===== config.mk =====
export PLATFORM = asap7
export DESIGN_NAME = branch_pred_update_ctrl
export DESIGN_NICKNAME = d
export VERILOG_FILES = /design/src/rtl/branch_pred_update_ctrl.sv
export SDC_FILE = /design/constraint.sdc
export NUM_CORES = 1
export LEC_CHECK = 0
export BUFFER_PORTS_ARGS = -buffer_cell BUFx4_ASAP7_75t_R
export CORE_MARGIN = 3
export CORE_UTILIZATION = 25
export CORNER = BC
export CTS_BUF_LIST = BUFx2_ASAP7_75t_R
export DETAILED_ROUTE_END_ITERATION = 10
export PLACE_DENSITY_LB_ADDON = 0.05
export REMOVE_ABC_BUFFERS = 1
export SLEW_MARGIN = 20
export SYNTH_ARGS = -nofsm -noshare
export SYNTH_HDL_FRONTEND = slang
export SYNTH_SLANG_ARGS = --single-unit
export TNS_END_PERCENT = 100

===== constraint.sdc =====
# times in ps, capacitances in fF
create_clock -name i_clk -period 280 [get_ports i_clk]
set_clock_uncertainty 10 [all_clocks]
set_input_delay 28 -clock i_clk [delete_from_list [all_inputs] [get_ports i_clk]]
set_output_delay 28 -clock i_clk [all_outputs]
set_load 5 [all_outputs]

===== src/rtl/branch_pred_update_ctrl.sv =====
// -----------------------------------------------------------------------------
// branch_pred_update_ctrl
//
// Schedules all writes into the branch predictor (BTB + BHT). Resolved-branch
// updates from execute are buffered in a small FIFO and drained one per cycle
// whenever the predictor write port is free. A flush sequencer walks every
// predictor set index and clears it (fence.i / context switch). This block is
// the only driver of the predictor write side.
//
// Ports:
//   i_clk, i_arst          clock, synchronous active-high reset
//   i_upd_*                resolved update from execute (valid/taken/way/pc/target)
//   o_upd_ready            FIFO can accept an update (RUN state and not full)
//   i_port_free            predictor write port usable this cycle
//   i_flush_req            single-cycle request to clear the predictor
//   o_flush_busy           flush sequence in progress
//   o_pred_we / o_pred_*   write the FIFO head entry into the predictor
//   o_pred_clear[_index]   clear one predictor set during a flush
//   o_queue_count          current FIFO occupancy
// -----------------------------------------------------------------------------
module branch_pred_update_ctrl #(
  parameter int ADDR_WIDTH    = 64,
  parameter int QUEUE_DEPTH   = 4,
  parameter int FLUSH_ENTRIES = 64,
  parameter int CNT_W         = $clog2(QUEUE_DEPTH + 1),
  parameter int IDX_W         = $clog2(FLUSH_ENTRIES)
) (
  input  logic                  i_clk,
  input  logic                  i_arst,
  input  logic                  i_upd_valid,
  input  logic                  i_upd_taken,
  input  logic [1:0]            i_upd_way,
  input  logic [ADDR_WIDTH-1:0] i_upd_pc,
  input  logic [ADDR_WIDTH-1:0] i_upd_target,
  output logic                  o_upd_ready,
  input  logic                  i_port_free,
  input  logic                  i_flush_req,
  output logic                  o_flush_busy,
  output logic                  o_pred_we,
  output logic                  o_pred_taken,
  output logic [1:0]            o_pred_way,
  output logic [ADDR_WIDTH-1:0] o_pred_pc,
  output logic [ADDR_WIDTH-1:0] o_pred_target,
  output logic                  o_pred_clear,
  output logic [IDX_W-1:0]      o_pred_clear_index,
  output logic [CNT_W-1:0]      o_queue_count
);

  localparam int PTR_W = $clog2(QUEUE_DEPTH);

  typedef enum logic {
    ST_RUN   = 1'b0,
    ST_FLUSH = 1'b1
  } state_e;

  typedef struct packed {
    logic                  taken;
    logic [1:0]            way;
    logic [ADDR_WIDTH-1:0] pc;
    logic [ADDR_WIDTH-1:0] target;
  } upd_t;

  state_e           state_q, state_d;
  upd_t             mem_q [QUEUE_DEPTH];
  upd_t             head;
  logic [PTR_W-1:0] wr_ptr_q, rd_ptr_q;
  logic [CNT_W-1:0] count_q;
  logic [IDX_W-1:0] idx_q;

  logic push, pop, flush_start, idx_last;

  assign flush_start = (state_q == ST_RUN) && i_flush_req;
  assign idx_last    = (idx_q == IDX_W'(FLUSH_ENTRIES - 1));

  // A flush request in the same cycle wins over a push: the update is stale.
  assign push = i_upd_valid && o_upd_ready && !i_flush_req;
  assign pop  = o_pred_we;

  // ---------------------------------------------------------------------------
  // FSM: state register
  // ---------------------------------------------------------------------------
  // NOTE: sequential state uses non-blocking (<=) so every register samples
  // pre-edge values; blocking here would create order-dependent simulation.
  always_ff @(posedge i_clk) begin
    if (i_arst) state_q <= ST_RUN;
    else        state_q <= state_d;
  end

  // ---------------------------------------------------------------------------
  // FSM: next-state logic
  // ---------------------------------------------------------------------------
  // NOTE: every always_comb output gets a default first so no path leaves it
  // unassigned, which would otherwise infer a latch.
  always_comb begin
    state_d = state_q;
    unique case (state_q)
      ST_RUN:   if (i_flush_req) state_d = ST_FLUSH;
      ST_FLUSH: if (idx_last && i_port_free) state_d = ST_RUN;
      default:  state_d = ST_RUN;
    endcase
  end

  // ---------------------------------------------------------------------------
  // FSM: output logic
  // ---------------------------------------------------------------------------
  always_comb begin
    o_upd_ready  = 1'b0;
    o_pred_we    = 1'b0;
    o_flush_busy = 1'b0;
    o_pred_clear = 1'b0;
    unique case (state_q)
      ST_RUN: begin
        // Ready looks only at registered occupancy, never at this cycle's pop.
        o_upd_ready = (count_q < CNT_W'(QUEUE_DEPTH));
        o_pred_we   = (count_q != '0) && i_port_free && !i_flush_req;
      end
      ST_FLUSH: begin
        o_flush_busy = 1'b1;
        o_pred_clear = i_port_free;
      end
      default: ;
    endcase
  end

  assign head               = mem_q[rd_ptr_q];
  assign o_pred_taken       = head.taken;
  assign o_pred_way         = head.way;
  assign o_pred_pc          = head.pc;
  assign o_pred_target      = head.target;
  assign o_pred_clear_index = idx_q;
  assign o_queue_count      = count_q;

  // ---------------------------------------------------------------------------
  // Update FIFO storage
  // ---------------------------------------------------------------------------
  // NOTE: the storage is reset because the head entry is visible on o_pred_*
  // at all times and must read as zero after reset; with only four entries the
  // reset cost is negligible. Deep RAM-style storage would normally skip it.
  always_ff @(posedge i_clk) begin
    if (i_arst) begin
      for (int i = 0; i < QUEUE_DEPTH; i++) mem_q[i] <= '0;
    end else if (push) begin
      mem_q[wr_ptr_q] <= '{taken: i_upd_taken, way: i_upd_way,
                           pc: i_upd_pc, target: i_upd_target};
    end
  end

  // ---------------------------------------------------------------------------
  // Pointers, occupancy and flush index
  // ---------------------------------------------------------------------------
  always_ff @(posedge i_clk) begin
    if (i_arst) begin
      wr_ptr_q <= '0;
      rd_ptr_q <= '0;
      count_q  <= '0;
      idx_q    <= '0;
    end else begin
      if (flush_start) begin
        // Queued updates describe code that is being replaced; drop them all.
        wr_ptr_q <= '0;
        rd_ptr_q <= '0;
        count_q  <= '0;
      end else begin
        // Pointers are PTR_W bits wide, so they wrap modulo QUEUE_DEPTH.
        if (push) wr_ptr_q <= wr_ptr_q + PTR_W'(1);
        if (pop)  rd_ptr_q <= rd_ptr_q + PTR_W'(1);
        unique case ({push, pop})
          2'b10:   count_q <= count_q + CNT_W'(1);
          2'b01:   count_q <= count_q - CNT_W'(1);
          default: ;
        endcase
      end

      // The walk only advances on cycles where a clear was actually issued.
      if (state_q == ST_FLUSH && i_port_free) begin
        idx_q <= idx_last ? '0 : idx_q + IDX_W'(1);
      end
    end
  end

endmodule


===== asap7_excerpts/config.mk =====
# Excerpt of asap7/config.mk
# The design's config.mk overrides what is set with ?=.
export DONT_USE_CELLS          = *x1p*_ASAP7* *xp*_ASAP7*
export DONT_USE_CELLS          += SDF* ICG*
export IO_PLACER_H             ?= M4
export IO_PLACER_V             ?= M5
export PLACE_DENSITY ?= 0.60
export MIN_ROUTING_LAYER       ?= M2
export MIN_CLK_ROUTING_LAYER   ?= M4
export MAX_ROUTING_LAYER       ?= M7

===== asap7_excerpts/tech.lef =====
# Excerpt of asap7/lef/asap7_tech_1x_201209.lef
LAYER M2
  TYPE ROUTING ;
  DIRECTION HORIZONTAL ;
  WIDTH 0.018 ;
  PITCH 0.045 0.036 ;
END M2
LAYER M3
  TYPE ROUTING ;
  DIRECTION VERTICAL ;
  PITCH 0.036 ;
  WIDTH 0.018 ;
END M3
LAYER M4
  TYPE ROUTING ;
  DIRECTION HORIZONTAL ;
  PITCH 0.048 ;
  WIDTH 0.024 ;
END M4
LAYER M5
  TYPE ROUTING ;
  DIRECTION VERTICAL ;
  PITCH 0.048 ;
  WIDTH 0.024 ;
END M5
LAYER M6
  TYPE ROUTING ;
  DIRECTION HORIZONTAL ;
  PITCH 0.064 ;
  WIDTH 0.032 ;
END M6
LAYER M7
  TYPE ROUTING ;
  DIRECTION VERTICAL ;
  PITCH 0.064 ;
  WIDTH 0.032 ;
  TYPE ROUTING ;
  DIRECTION VERTICAL ;
END M7
# Excerpt of asap7/lef/asap7sc7p5t_28_R_1x_220121a.lef
SITE asap7sc7p5t
  CLASS CORE ;
  SIZE 0.054 BY 0.270 ;
END asap7sc7p5t

===== asap7_excerpts/setRC.tcl =====
# Excerpt of asap7/setRC.tcl
# Resistance in kohm and capacitance in fF, per um of wire. Final timing uses extracted values instead.
set_layer_rc -layer M2 -resistance 4.62311E-02 -capacitance 1.84542E-01
set_layer_rc -layer M3 -resistance 3.63251E-02 -capacitance 1.53955E-01
set_layer_rc -layer M4 -resistance 2.03083E-02 -capacitance 1.89434E-01
set_layer_rc -layer M5 -resistance 1.93005E-02 -capacitance 1.71593E-01
set_layer_rc -layer M6 -resistance 1.18619E-02 -capacitance 1.76146E-01
set_layer_rc -layer M7 -resistance 1.25311E-02 -capacitance 1.47030E-01
set_wire_rc -signal -resistance 3.23151E-02 -capacitance 1.73323E-01
set_wire_rc -clock -resistance 5.13971E-02 -capacitance 1.44549E-01

===== asap7_excerpts/cells.lib =====
/* Excerpt of the cell library that the flow read, with its values unchanged. It holds, for a
   selection of cell families, the type with the most instances after synthesis of the first run. It
   also covers part of the worst setup path after synthesis of the first run. Some of that path's
   arcs have their delay table, with only the index points near the path's slews and loads. Units
   and nominal conditions, the same in each file, are given once. Other cells, attributes and tables
   are omitted. */
/* asap7/lib/NLDM/asap7sc7p5t_AO_RVT_FF_nldm_211120.lib.gz */
library (asap7sc7p5t_AO_RVT_FF_nldm_211120) {
  delay_model : table_lookup;
  capacitive_load_unit (1,ff);
  leakage_power_unit : "1pW";
  time_unit : "1ps";
  voltage_unit : "1V";
  nom_temperature : 0;
  nom_voltage : 0.77;
  operating_conditions (PVT_0P77V_0C) {
    process : 1;
    temperature : 0;
    voltage : 0.77;
  }
  cell (AO21x1_ASAP7_75t_R) {
    area : 0.08748;
    leakage_power () {
      value : 82.0151;
    }
    pin (Y) {
      direction : output;
      function : "(A1 * A2) + (B)";
    }
    pin (A1) {
      direction : input;
      capacitance : 0.620008;
    }
    pin (A2) {
      direction : input;
      capacitance : 0.634173;
    }
    pin (B) {
      direction : input;
      capacitance : 0.634463;
    }
  }
}
/* asap7/lib/NLDM/asap7sc7p5t_INVBUF_RVT_FF_nldm_220122.lib.gz */
library (asap7sc7p5t_INVBUF_RVT_FF_nldm_211120) {
  lu_table_template (delay_template_7x7_x1) {
    variable_1 : input_net_transition;
    variable_2 : total_output_net_capacitance;
  }
  cell (BUFx2_ASAP7_75t_R) {
    area : 0.0729;
    pin (Y) {
      direction : output;
      function : "A";
      timing () {
        related_pin : "A";
        timing_sense : positive_unate;
        timing_type : combinational;
        cell_fall (delay_template_7x7_x1) {
          index_1 ("5, 10");
          index_2 ("2.88, 5.76, 11.52");
          values ( \
            "15.6055, 19.421, 26.363", \
            "17.2451, 21.0313, 27.9712" \
          );
        }
      }
    }
    pin (A) {
      direction : input;
      capacitance : 0.577042;
    }
  }
  cell (INVx1_ASAP7_75t_R) {
    area : 0.04374;
    leakage_power () {
      value : 32.6162;
    }
    pin (Y) {
      direction : output;
      function : "!A";
      timing () {
        related_pin : "A";
        timing_sense : negative_unate;
        timing_type : combinational;
        cell_fall (delay_template_7x7_x1) {
          index_1 ("10, 20, 40");
          index_2 ("2.88, 5.76, 11.52");
          values ( \
            "11.3697, 17.9746, 31.2557", \
            "14.3589, 21.2492, 34.4354", \
            "18.6943, 27.2499, 40.9069" \
          );
        }
      }
    }
    pin (A) {
      direction : input;
      capacitance : 0.683716;
    }
  }
}
/* asap7/lib/NLDM/asap7sc7p5t_SIMPLE_RVT_FF_nldm_211120.lib.gz */
library (asap7sc7p5t_SIMPLE_RVT_FF_nldm_250407) {
  lu_table_template (delay_template_7x7) {
    variable_1 : input_net_transition;
    variable_2 : total_output_net_capacitance;
  }
  cell (AND2x2_ASAP7_75t_R) {
    area : 0.08748;
    pin (Y) {
      direction : output;
      function : "(A * B)";
      timing () {
        related_pin : "B";
        timing_sense : positive_unate;
        timing_type : combinational;
        cell_rise (delay_template_7x7) {
          index_1 ("5, 10, 20");
          index_2 ("1.44, 2.88");
          values ( \
            "14.5526, 17.064", \
            "16.0074, 18.5079", \
            "18.674, 21.1732" \
          );
        }
      }
    }
    pin (A) {
      direction : input;
      capacitance : 0.565527;
    }
    pin (B) {
      direction : input;
      capacitance : 0.577011;
    }
  }
  cell (NOR2x1_ASAP7_75t_R) {
    area : 0.08748;
    cell_leakage_power : 45.8729;
    leakage_power () {
      value : 45.8729;
    }
    pin (Y) {
      direction : output;
      function : "(!A * !B)";
    }
    pin (A) {
      direction : input;
      capacitance : 1.08944;
    }
    pin (B) {
      direction : input;
      capacitance : 1.10419;
    }
  }
  cell (OR4x1_ASAP7_75t_R) {
    area : 0.10206;
    pin (Y) {
      direction : output;
      function : "(A) + (B) + (C) + (D)";
      timing () {
        related_pin : "A";
        timing_sense : positive_unate;
        timing_type : combinational;
        cell_fall (delay_template_7x7) {
          index_1 ("20, 40, 80");
          index_2 ("0.72, 1.44");
          values ( \
            "25.4538, 28.3186", \
            "30.3312, 33.297", \
            "37.6556, 40.5978" \
          );
        }
      }
    }
    pin (A) {
      direction : input;
      capacitance : 0.65693;
    }
    pin (B) {
      direction : input;
      capacitance : 0.613645;
    }
    pin (C) {
      direction : input;
      capacitance : 0.612334;
    }
    pin (D) {
      direction : input;
      capacitance : 0.630443;
    }
  }
  cell (XNOR2x2_ASAP7_75t_R) {
    area : 0.16038;
    pin (Y) {
      direction : output;
      function : "(A * B) + (!A * !B)";
      timing () {
        related_pin : "B";
        timing_sense : non_unate;
        timing_type : combinational;
        cell_rise (delay_template_7x7) {
          index_1 ("20, 40, 80");
          index_2 ("1.44, 2.88");
          values ( \
            "24.3823, 26.647", \
            "27.984, 30.251", \
            "33.1852, 35.4639" \
          );
        }
      }
    }
    pin (A) {
      direction : input;
      capacitance : 1.08224;
    }
    pin (B) {
      direction : input;
      capacitance : 1.01434;
    }
  }
}
/* asap7/lib/NLDM/asap7sc7p5t_SEQ_RVT_FF_nldm_220123.lib */
library (asap7sc7p5t_SEQ_RVT_FF_nldm_220123) {
  lu_table_template (delay_template_7x7) {
    variable_1 : input_net_transition;
    variable_2 : total_output_net_capacitance;
  }
  cell (DFFHQNx1_ASAP7_75t_R) {
    area : 0.2916;
    leakage_power () {
      value : 150.698;
    }
    pin (QN) {
      direction : output;
      function : "IQN";
      timing () {
        related_pin : "CLK";
        timing_sense : non_unate;
        timing_type : rising_edge;
        cell_rise (delay_template_7x7) {
          index_1 ("5, 10, 20");
          index_2 ("0.72, 1.44");
          values ( \
            "33.7549, 37.0862", \
            "35.3278, 38.6193", \
            "37.8917, 41.225" \
          );
        }
      }
    }
    pin (CLK) {
      direction : input;
      capacitance : 0.52201;
    }
    pin (D) {
      direction : input;
      capacitance : 0.62135;
    }
    ff (IQN,IQNN) {
      clocked_on : "CLK";
      next_state : "!D";
    }
  }
}

# [Cells and area after synthesis of the first run, for the excerpt's cell types]
[synth_cells_by_type] lib_cell="DFFHQNx1" count=540 total_area_um2=157.464
[synth_cells_by_type] lib_cell="NOR2x1" count=395 total_area_um2=34.555
[synth_cells_by_type] lib_cell="AO21x1" count=305 total_area_um2=26.681
[synth_cells_by_type] lib_cell="INVx1" count=280 total_area_um2=12.247
[synth_cells_by_type] lib_cell="BUFx2" count=228 total_area_um2=16.621
[synth_cells_by_type] lib_cell="AND2x2" count=138 total_area_um2=12.072
[synth_cells_by_type] lib_cell="XNOR2x2" count=4 total_area_um2=0.642
[synth_cells_by_type] lib_cell="OR4x1" count=2 total_area_um2=0.204
[synth_cells_by_type] lib_cell="types not in the excerpt (23)" count=1106 total_area_um2=121.043
[synth_cells_by_type] lib_cell="all cells" count=2998 total_area_um2=381.529

# [Cell delays on the worst setup path before layout of the first run]
# No wires, ideal clock.
[synth_path_start] path_kind="register -> register" launch_clk_at_ps=0.0
[synth_arcs] lib_cell="DFFHQNx1" arc="CLK -> QN" edge_in_out="rise -> rise" input_transition_ps=0.0 fanout=1 load_fF=1.09 cell_delay_ps=33.9 out_arrival_ps=33.9
[synth_arcs] lib_cell="BUFx4f" arc="A -> Y" edge_in_out="rise -> rise" input_transition_ps=15.1 fanout=7 load_fF=6.56 cell_delay_ps=18.1 out_arrival_ps=52.0
[synth_arcs] lib_cell="INVx1" arc="A -> Y" edge_in_out="rise -> fall" input_transition_ps=13.1 fanout=6 load_fF=7.93 cell_delay_ps=24.0 out_arrival_ps=76.0
[synth_arcs] lib_cell="OR4x1" arc="A -> Y" edge_in_out="fall -> fall" input_transition_ps=40.4 fanout=1 load_fF=0.58 cell_delay_ps=29.8 out_arrival_ps=105.8
[synth_arcs] lib_cell="BUFx2" arc="A -> Y" edge_in_out="fall -> fall" input_transition_ps=9.8 fanout=8 load_fF=6.35 cell_delay_ps=21.7 out_arrival_ps=127.5
[synth_arcs] lib_cell="INVx1" arc="A -> Y" edge_in_out="fall -> rise" input_transition_ps=18.7 fanout=2 load_fF=6.01 cell_delay_ps=23.9 out_arrival_ps=151.3
[synth_arcs] lib_cell="XNOR2x2" arc="B -> Y" edge_in_out="rise -> rise" input_transition_ps=38.3 fanout=2 load_fF=1.15 cell_delay_ps=27.2 out_arrival_ps=178.6
[synth_arcs] lib_cell="AND2x2" arc="B -> Y" edge_in_out="rise -> rise" input_transition_ps=8.8 fanout=1 load_fF=0.62 cell_delay_ps=14.2 out_arrival_ps=192.8
[synth_path_end] arrival_ps=192.8 t_required_ps=254.9 slack_ps=62.1

==> impl_results.md, run 1 <==
* Status: finished, violations left
* Failing checks: setup timing
* Worst-Skew Late Latency at between 90 and 100 ps
* Max incr delay on CP at 56 ps
* Flop2flop setup slack at ~19 ps
* Nets at roughly 4,500
* Mapped cell area at roughly 380 um^2
* Syn Area/Cell at ~0.13 um^2
* Setup crit end: o_pred_pc[37]
* Root buffer cell: BUFx2
* Post-synth top cells: DFFHQNx1 (540), NOR2x1 (395), AO21x1 (305)
* Die H at between 40 and 50 um
* Asr flop ratio synth at 0%
* Fmax at between 3 and 4 GHz
* Worst setup SP type: register
* Area contributors post-synth: DFFHQNx1 (41%), NOR2x1 (9.1%), OA21x2 (7.1%)
* Vias in the first global route at just under 30,000
* Congestion Overflow GR at 0
* Fin. max-slew vios at 0
* Worst slew margin at 3.24%
* Hold path start: i_arst
* Critical R2R Launch: o_queue_count[2]$_SDFFE_PP0P_
* GP Congestion at roughly 0.53
* Req. time, crit path at 242 ps
* Seq/Total Area, Yosys at between 40% and 50%
* Most common cell in the netlist: DFFHQNx1
* DR pass1 iterations at 4
* Seq cells post-synth at between 500 and 600
* Final hold violation count at 0
* Num CTS Buffers at 107
* Crit. End Element: primary output
* Worst-Margin Slew at 310 ps
* Routed vias at about 33,000
* Setup repair after global routing missed its margin: true
* Worst-path cell chain: BUFx6f > BUFx3 > BUFx12f > NAND2x1 > OA211x2 > AO21x1 > BUFx4
* Port buffer count at approximately 280
* Routed len/inst at 2.76 um
* Core ar. at 1510 um^2
* Worst EP arrival at around 290 ps
* Fin crit share at 116%
* Routing usage on M2 at 17.1%
* Die area at slightly above 2000 um^2
* Most congested layer reported by global routing: M2
* Hold crit path type: primary input to register
* Clk slew on worst S/H paths at around 16 ps
* Initial Util at approximately a quarter
* Vias/cell at ~6.9
* Peak VDD IR at 2790 uV
* Final core utilization at between 30% and 40%
* Routed Antenna Nets at 0
* Hpwl dp at ~7.6 mm
* Final Power at slightly below 6 mW
* Post-synth top area share at 41.3%
* DRT iter0 DRCs at about 470
* PD cells at 11,000 nW/um^2
* Largest net degree at the start of global routing at 80
* Total GRT Usage at under 10%
* Hold_ws at around 16 ps
* Row count at approximately 140
* Clk buf depth at 3
* First-pass GRT wire length at between 15 and 20 mm
* Post-synthesis cell count at around 3,000
* Ratio of cells with drive above 1 in the final layout at 54.5%
* FILL cells at 7,431
* CTS tree: built
* Synth cell types at 31
* CP max stage cell: DFFHQNx3
* Crit path time final at 326 ps
* CP Buf/Inv Count at 4
* DRC Markers at 0
* Max-Cap Viols at 0
* Sink Count at between 500 and 600
* Routing usage on M3 at between 10% and 20%
* Antenna diodes at 0
* Synth-to-Final Area Change at 38.5%
* H-tree level count at 3
* R2r endpoint: mem_q[2][91]$_SDFFCE_PN0P_
* Ys Warns at 1
* Final setup violation count at ~130
* Final worst setup slack at -45.6 ps
* Static Leakage at around 390 nW
* # IOs at 280
* WL final at 13.3 mm
* Worst Path Max Fanout at 21
* FF-to-FF path depth at 8
* Critical Path Stages at 7
* Family with the most delay on the worst path: buffers and inverters
* Dominant synthesized flop cell: DFFHQNx1
* Die X at ~45 um
* Crit Path Category: register to primary output
* Grt M4 use at under 10%
* Cell taking the most area after synthesis: DFFHQNx1
[worst register-to-register path: stages, from the launching register on]
cell	delay [ps]
DFFHQNx1	40
BUFx3	17
NAND2x2	13
INVx4	11
AND5x2	35
NAND2x2	44
BUFx3	45
OA21x2	22
BUFx2	13
[logic make-up (layout without fill, tap and decap cells)]
group	Yosys count	in the layout	synth area share, %
DFF	540	540	41.3
buffers and inverters	563	2032	8.97
and+or+nand+nor	826	826	19.2
AOI/OAI and AO/OA	1065	1065	30.4
xor gates and xnor gates	4	4	0.168
[area by class of cell]
cell class                      instances  area, um^2  area share, %
Clock inverter                         16       0.991          0.188
Multi-Input combinational cell       1895         191           36.2
Tap cell                              358        10.4           1.98
Clock buffer                          156        11.4           2.15
Timing Repair inverter                  2       0.248         0.0469
Timing Repair Buffer                 1577         144           27.3
Inverter                              281        12.5           2.37
Sequential cell                       540         158           29.8
[worst min path at each step]
stage | cells past startpoint | slack (ps) | end
floorplan | 1 | 21 | mem_q[3][0]$_DFFE_PP_
global placement | 2 | 35 | mem_q[3][38]$_DFFE_PP_
detailed placement | 2 | 35 | mem_q[3][50]$_DFFE_PP_
CTS | 2 | -70 | mem_q[3][80]$_DFFE_PP_
global route | 8 | -0.8 | mem_q[3][28]$_DFFE_PP_
finish | 5 | 16 | mem_q[2][72]$_SDFFCE_PN0P_
[stage by stage]
step / cell area, um^2 / instances / setup TNS, ps / worst slack [ps]
after global routing: 529 / 4825 / -8864 / -74.2
final: 529 / 4825 / -5005 / -45.6
after floorplan: 360 / 2716 / -594001 / -1134
after global placement: 415 / 3493 / 0 / 26.3
after CTS: 491 / 4438 / -7047 / -62.1
after detailed placement: 415 / 3493 / 0 / 26.3
[power breakdown]
group | internal [mW] | total [mW] | switching, mW | leakage [nW]
combinational | 0.492 | 0.898 | 0.406 | 291
clock | 0.743 | 1.92 | 1.18 | 7.37
sequential | 2.96 | 2.99 | 0.0330 | 89.3
total | 4.19 | 5.81 | 1.62 | 388
[routing by layer]
metal  up-vias  wire [um]
M1       12940          -
M2       18493       5860
M3        1475       6010
M4         312       1040
M5           2        400
M6           0          0
M7           -          0
[flip-flops by register name (all words and copies together), names as in the netlist, named ones only]
register / flops
mem_q: 524
o_pred_clear_index: 6
o_queue_count: 3
rd_ptr_q: 2
state_q: 1
wr_ptr_q: 2
[layout by cell type (no fill, tap or decap), types with 3 or more instances in the layout]
cell type,instances
OA211x2,132
INVx4,3
DFFHQNx3,3
AO21x1,284
OA21x2,267
AND3x1,138
BUFx6f,155
XNOR2x2,4
NOR2x1,394
OR3x1,5
AND2x2,138
INVx3,3
NAND2x1,122
BUFx8,6
BUFx16f,10
AO21x2,111
AO22x1,132
AND5x2,3
BUFx4f,13
DFFHQNx1,536
BUFx3,93
INVx2,14
OAI21x1,3
BUFx2,1241
INVx1,276
BUFx24,4
BUFx12f,33
NAND2x2,15
BUFx4,177
OAI22x1,131
AOI21x1,3
[what timing repair did]
item	in CTS	in global routing
gates resized for setup	178	191
setup buffers	20	19
endpoints found under the hold margin	540	368
endpoints found under the setup margin	132	133
hold buffers	742	343
pin swaps	13	29
cloned	11	26
Power figures use the tool's default switching activity.
==> run 2, diff against run 1 <==
--- a/config.mk
+++ b/config.mk
@@ -13,6 +13,7 @@
 export DETAILED_ROUTE_END_ITERATION = 10
 export PLACE_DENSITY_LB_ADDON = 0.05
 export REMOVE_ABC_BUFFERS = 1
+export SETUP_SLACK_MARGIN = 40.0
 export SLEW_MARGIN = 20
 export SYNTH_ARGS = -nofsm -noshare
 export SYNTH_HDL_FRONTEND = slang
==> run 2 against run 1 <==
  * The flow still finishes with violations (setup timing)
  * Clock power hardly changed
  * Count of clock-buffer cells in the layout did not move
  * Sequential power is essentially flat
  * Worst setup slack got worse by 1.0 ps
  * Critical path type unchanged
  * Largest cell class unchanged
==> impl_results.md, run 2 (synthesis results as in run 1) <==
* Status: finished, violations left
* Failing checks: setup timing
* Crit. End Element: primary output
* DR pass1 iterations at 4 (unchanged)
* Static Leakage at 371 nW (-4.3%)
* Sw frac at 27.8% (-0.029 points)
* Max-Cap Viols at 0 (unchanged)
* Vias/cell at 6.99 (+1.5%)
* WL final at 13.2 mm (-0.71%)
* Initial Util at 25.3% (unchanged)
* Max incr delay on CP at 56 ps (about the same)
* PD cells at 11,300 nW/um^2 (+2.7%)
* Num CTS Buffers at 107 (unchanged)
* Worst-Skew Late Latency at 94 ps (about the same)
* Worst Path Max Fanout at 13 (-38%)
* Internal Power at 4.19 mW (about the same)
* Final instance area at 514 um^2 (-2.7%)
* Total GRT Usage at 7.27% (+0.099 points)
* Hpwl dp at 7.58 mm (unchanged)
* Worst-Margin Slew at 274 ps (-36.0 ps)
* Worst path most repeated cell: BUFx6f
* Reg with most FFs: mem_q
* DRC Markers at 0 (unchanged)
* GP Congestion at 0.535 (unchanged)
* Routed len/inst at 2.84 um (+3.2%)
* Worst slack, placed at 26.3 ps (unchanged)
* Crit Path Category: register to primary output
* Routed vias at 32,468 (-2.3%)
* CP max stage cell: DFFHQNx3
* # IOs at 280 (unchanged)
* CTS tree: built
* Die X at 45.1 um (unchanged)
* Most common cell after layout, fill and taps aside: BUFx2
* Most frequent cells in the layout: BUFx2 (1,075), DFFHQNx1 (536), NOR2x1 (392)
* Fmax at 3.06 GHz (-0.31%)
* Sink Count at 540 (unchanged)
* Worst setup SP type: register
* M3 wire length at 5.90 mm (-1.9%)
* Family with the most delay on the worst path: buffers and inverters
* CP Buf/Inv Count at 4 (unchanged)
* Clk pwr share at 33.0% (about the same)
* DR WL M4 at 1.02 mm (-1.3%)
* Row count at 143 (unchanged)
* H-tree level count at 3 (unchanged)
* Setup repair after global routing missed its margin: true
* Sw power at 1.61 mW (-0.15%)
* First-pass GRT wire length at 18.3 mm (+1.0%)
* Req. time, crit path at 242 ps (about the same)
* Die area at 2030 um^2 (unchanged)
* DRT iter0 DRCs at 472 (+0.64%)
* Port buffer count at 279 (unchanged)
* Worst-path cell chain: BUFx6f > BUFx12f > BUFx6f > NAND2x1 > OA211x2 > AO21x1 > BUFx4
* Routed Antenna Nets at 0 (unchanged)
* Antenna diodes at 0 (unchanged)
* Nets at 4,359 (-4.0%)
* Seq pwr share at 51.5% (about the same)
* Hold crit path type: primary input to register
* Final setup violation count at 131 (unchanged)
* Final worst setup slack at -46.6 ps (-1.02 ps)
* Worst slew margin at 14.5% (+11 points)
* FILL cells at 7,317 (-1.5%)
* Ratio of cells with drive above 1 in the final layout at 52.5% (-2.0 points)
* Core ar. at 1510 um^2 (unchanged)
* Clk buf depth at 3 (unchanged)
* Root buffer cell: BUFx2
* Vias in the first global route at 29,244 (-0.55%)
* Max reg flops at 524 (unchanged)
* Fin. max-slew vios at 0 (unchanged)
* Die H at 45.1 um (unchanged)
* Clk slew on worst S/H paths at 17 ps (about the same)
* Largest net degree at the start of global routing at 80 (unchanged)
* Post-DP Area at 415 um^2 (unchanged)
* Congestion Overflow GR at 0 (unchanged)
* Synth-to-Final Area Change at 34.8%
* Wl on M2 at 5.89 mm (+0.60%)
* Fin crit share at 117% (+0.36 points)
* Worst EP arrival at 289 ps (about the same)
* Peak VDD IR at 3210 uV (+15%)
* Combinational Power Share at 15.5% (about the same)
* Final hold violation count at 0 (unchanged)
* Crit path time final at 327 ps (+1.02 ps)
## run 2: cell count changes in the layout (fill, tap and decap cells not counted), sizes merged
cell	previous run	this run
BUF	1733	1552
## run 2: final timing paths
kind / from / endpoint / slack, ps / cells past startpoint
max: register / o_pred_target[25] / -47 / 7
min: i_upd_target[41] / mem_q[0][41]$_SDFFCE_PN0P_ / 18 / 8
max reg2reg: state_q$_SDFF_PP0_ / mem_q[0][118]$_SDFFCE_PN0P_ / 30 / 6
min reg2reg: mem_q[3][97]$_DFFE_PP_ / mem_q[3][97]$_DFFE_PP_ / 35 / 2
## run 2: timing repair
item | 4_1_cts | 5_1_grt
cloned | 11 | 19
endpoints found under the hold margin | 540 | 339
setup buffers | 20 | 10
setup endpoints to repair | 191 | 319
resized for setup | 178 | 180
pin swaps | 13 | 31
hold buffers | 741 | 178
## run 2: worst register-to-register path: stages (launching register included)
cell	delay (ps)
DFFHQNx1	49
NAND2x2	15
INVx4	13
AND5x2	41
NAND2x2	23
BUFx6f	23
AO21x2	69
## run 2: per-stage QoR
step	cells	hold slack (ps)	power (mW)	setup TNS, ps	util, %
floorplan	2716	20.6	3.40	-594001	-
global placement	3493	35.0	3.69	0	27.6
detailed placement	3493	34.8	3.69	0	27.6
CTS	4437	-61.7	5.81	-7047	32.6
global route	4644	0.120	6.05	-9147	34.2
finish	4644	17.7	5.81	-5335	34.2
## run 2: routing by layer
| metal | vias up | GRT usage, % | part of all wire, % |
|---|---|---|---|
| M7 | - | 0 | 0 |
| M6 | 0 | 0 | 0 |
| M5 | 4 | 1.84 | 3.0 |
| M4 | 317 | 2.34 | 7.7 |
| M3 | 1449 | 13.6 | 45 |
| M2 | 18120 | 17.6 | 45 |
| M1 | 12578 | - | - |
## run 2: power by group through the flow
stage | Combinational, mW | Sequential [mW] | Clock [mW]
2_1_floorplan | 0.291 | 3.11 | 0
3_3_place_gp | 0.588 | 3.10 | 0
3_5_place_dp | 0.588 | 3.10 | 0
4_1_cts | 0.838 | 2.99 | 1.98
5_1_grt | 0.945 | 2.99 | 2.11
6_report | 0.900 | 2.99 | 1.92
## run 2: layout make-up
| cell class | instances | area [um^2] | area share, % |
|---|---|---|---|
| Inverter | 281 | 12.6 | 2.44 |
| Clock buffer | 156 | 11.4 | 2.21 |
| Timing Repair Buffer | 1396 | 130 | 25.3 |
| Multi-Input combinational cell | 1895 | 191 | 37.2 |
| Timing Repair inverter | 2 | 0.248 | 0.0482 |
| Tap cell | 358 | 10.4 | 2.03 |
| Sequential cell | 540 | 158 | 30.6 |
| Clock inverter | 16 | 0.991 | 0.193 |
==> run 3, diff against run 2 <==
--- a/config.mk
+++ b/config.mk
@@ -11,7 +11,8 @@
 export CORNER = BC
 export CTS_BUF_LIST = BUFx2_ASAP7_75t_R
 export DETAILED_ROUTE_END_ITERATION = 10
-export PLACE_DENSITY_LB_ADDON = 0.05
+export GPL_TIMING_DRIVEN = 0
+export PLACE_DENSITY = 0.41
 export REMOVE_ABC_BUFFERS = 1
 export SETUP_SLACK_MARGIN = 40.0
 export SLEW_MARGIN = 20
==> run 3 against run 2 <==
  * The flow still finishes with violations (setup timing)
  * Clock power about the same
  * Die area unchanged
  * Register-to-register slack got worse by 29 ps
  * Critical endpoint is now o_pred_pc[13]
==> impl_results.md, run 3 (synthesis results as in run 1) <==
* # placed instances at 3,429 (-1.8%)
* Critical R2R Launch: wr_ptr_q[1]$_SDFFE_PP0P_
* CP max stage cell: DFFHQNx3
* Peak VDD IR at 3090 uV (-3.7%)
* Most frequent cells in the layout: BUFx2 (1,069), DFFHQNx1 (534), NOR2x1 (393)
* Total GRT Usage at 7.93% (+0.67 points)
* PD cells at 10,600 nW/um^2 (-6.1%)
* Final Power at 5.92 mW (+1.9%)
* DR pass1 iterations at 4 (unchanged)
* Worst setup SP type: register
* Worst slew margin at 17.5% (+3.0 points)
* Worst EP arrival at 313 ps (+24 ps)
* Cell Count, Final, Fillers Out at 4,786 (+3.1%)
* CTS tree: built
* Die X at 45.1 um (unchanged)
* Max reg flops at 524 (unchanged)
* Crit. End Element: primary output
* Initial Util at 25.3% (unchanged)
* Total negative slack at -12,409 ps (-7074 ps)
* Vias/cell at 7.12 (+1.9%)
* DRT iter0 DRCs at 451 (-4.4%)
* Static Leakage at 453 nW (+22%)
* Hold path start: i_upd_pc[40]
* Fin crit share at 125% (+8.6 points)
* Reg with most FFs: mem_q
* Family with the most delay on the worst path: buffers and inverters
* CP Buf/Inv Count at 6 (+2)
* M3 wire length at 6.67 mm (+13%)
* Worst Path Max Fanout at 6 (-7)
* Hpwl dp at 6.90 mm (-9.0%)
* Num CTS Buffers at 105 (-1.9%)
* Failing checks: setup timing
* Most common cell after layout, fill and taps aside: BUFx2
* Nets at 4,502 (+3.3%)
* Congestion Overflow GR at 0 (unchanged)
* Core ar. at 1510 um^2 (unchanged)
* Ratio of cells with drive above 1 in the final layout at 54.4% (+1.8 points)
* Port buffer count at 279 (unchanged)
* Sink Count at 540 (unchanged)
* Clk buf depth at 3 (unchanged)
* Row count at 143 (unchanged)
* Worst-Margin Slew at 264 ps (-9.53 ps)
* DRC Markers at 0 (unchanged)
* Crit path time final at 351 ps (+24.0 ps)
* Die H at 45.1 um (unchanged)
* Status: finished, violations left
* Die area at 2030 um^2 (unchanged)
* GP Congestion at 0.516 (-3.4%)
* WL final at 14.6 mm (+11%)
* Antenna diodes at 0 (unchanged)
* Vias in the first global route at 29,927 (+2.3%)
* Routed vias at 34,097 (+5.0%)
* Crit Path Category: register to primary output
* Final hold violation count at 0 (unchanged)
* Final worst setup slack at -70.7 ps (-24.0 ps)
* Fin. max-slew vios at 0 (unchanged)
* Fmax at 2.85 GHz (-6.9%)
* Worst path most repeated cell: BUFx16f
* DR WL M4 at 1.10 mm (+7.8%)
* Final setup violation count at 363 (+180%)
* Worst-path cell chain: BUFx16f > BUFx16f > BUFx16f > BUFx16f > BUFx16f > NAND2x1 > OA211x2 > AO21x1 > BUFx6f
* Root buffer cell: BUFx2
* Max incr delay on CP at 54 ps (-2 ps)
* Routed len/inst at 3.06 um (+7.4%)
* Hold crit path type: primary input to register
* Setup repair after global routing missed its margin: true
* Worst slack, placed at -226 ps (-252 ps)
* Routed Antenna Nets at 0 (unchanged)
* Worst-Skew Late Latency at 93 ps (-2 ps)
* Largest net degree at the start of global routing at 65 (-19%)
* First-pass GRT wire length at 19.6 mm (+7.1%)
* H-tree level count at 3 (unchanged)
* # IOs at 280 (unchanged)
* Clk slew on worst S/H paths at 19 ps (+2 ps)
* Req. time, crit path at 242 ps (about the same)
* Synth-to-Final Area Change at 46.3%
* Max-Cap Viols at 0 (unchanged)
* Wl on M2 at 6.35 mm (+7.7%)
[run 3: report_power, final]
group | switching (mW) | internal, mW
Combinational | 0.436 | 0.595
Clock | 1.17 | 0.720
Sequential | 0.0332 | 2.96
[run 3: metal layers]
layer / up-vias / track usage [%] / share of wire (%)
M1: 12869 / - / -
M2: 19454 / 18.8 / 43
M3: 1440 / 15.2 / 46
M4: 328 / 2.42 / 7.5
M5: 6 / 2.15 / 3.5
M6: 0 / 0 / 0
M7: - / 0 / 0
[run 3: metrics by stage]
step	utilization (%)	hold slack [ps]	cell area, um^2
detailed placement	28.1	34.7	423
global placement	26.5	35.0	399
floorplan	-	20.6	360
global route	37.1	0.00415	558
CTS	35.5	-63.5	535
finish	37.1	18.0	558
[run 3: path summary, 6_finish.rpt]
check	endpoint	slack, ps	depth (start not counted)
min	mem_q[0][104]$_SDFFCE_PN0P_	18	8
max	o_pred_pc[13]	-71	9
min reg2reg	mem_q[3][110]$_DFFE_PP_	35	2
max reg2reg	mem_q[1][95]$_SDFFCE_PN0P_	0.4	8
[run 3: worst register-to-register path, stage delays in order (launching register included)]
cell and delay (ps):
DFFHQNx3 52, BUFx16f 18, BUFx16f 15, AND5x2 32, BUFx6f 21, BUFx16f 20, BUFx16f 38, AND2x2 46
OA21x2 15
[run 3: layout make-up]
class / count / area, um^2
sequential: 540 / 158
clock inverter: 19 / 1.20
timing repair buffer: 1540 / 174
tap: 358 / 10.4
fill: 7369 / 947
multi-input combinational: 1898 / 192
inverter: 281 / 12.6
clock buffer: 150 / 10.9
[run 3: timing repair]
item                                    in CTS  in global routing
endpoints found under the hold margin      540                340
hold buffers                               763                156
setup buffers                               95                 42
endpoints found under the setup margin     662                671
gates cloned                               108                 23
resized for setup                          525                102
pin swaps                                   88                 45
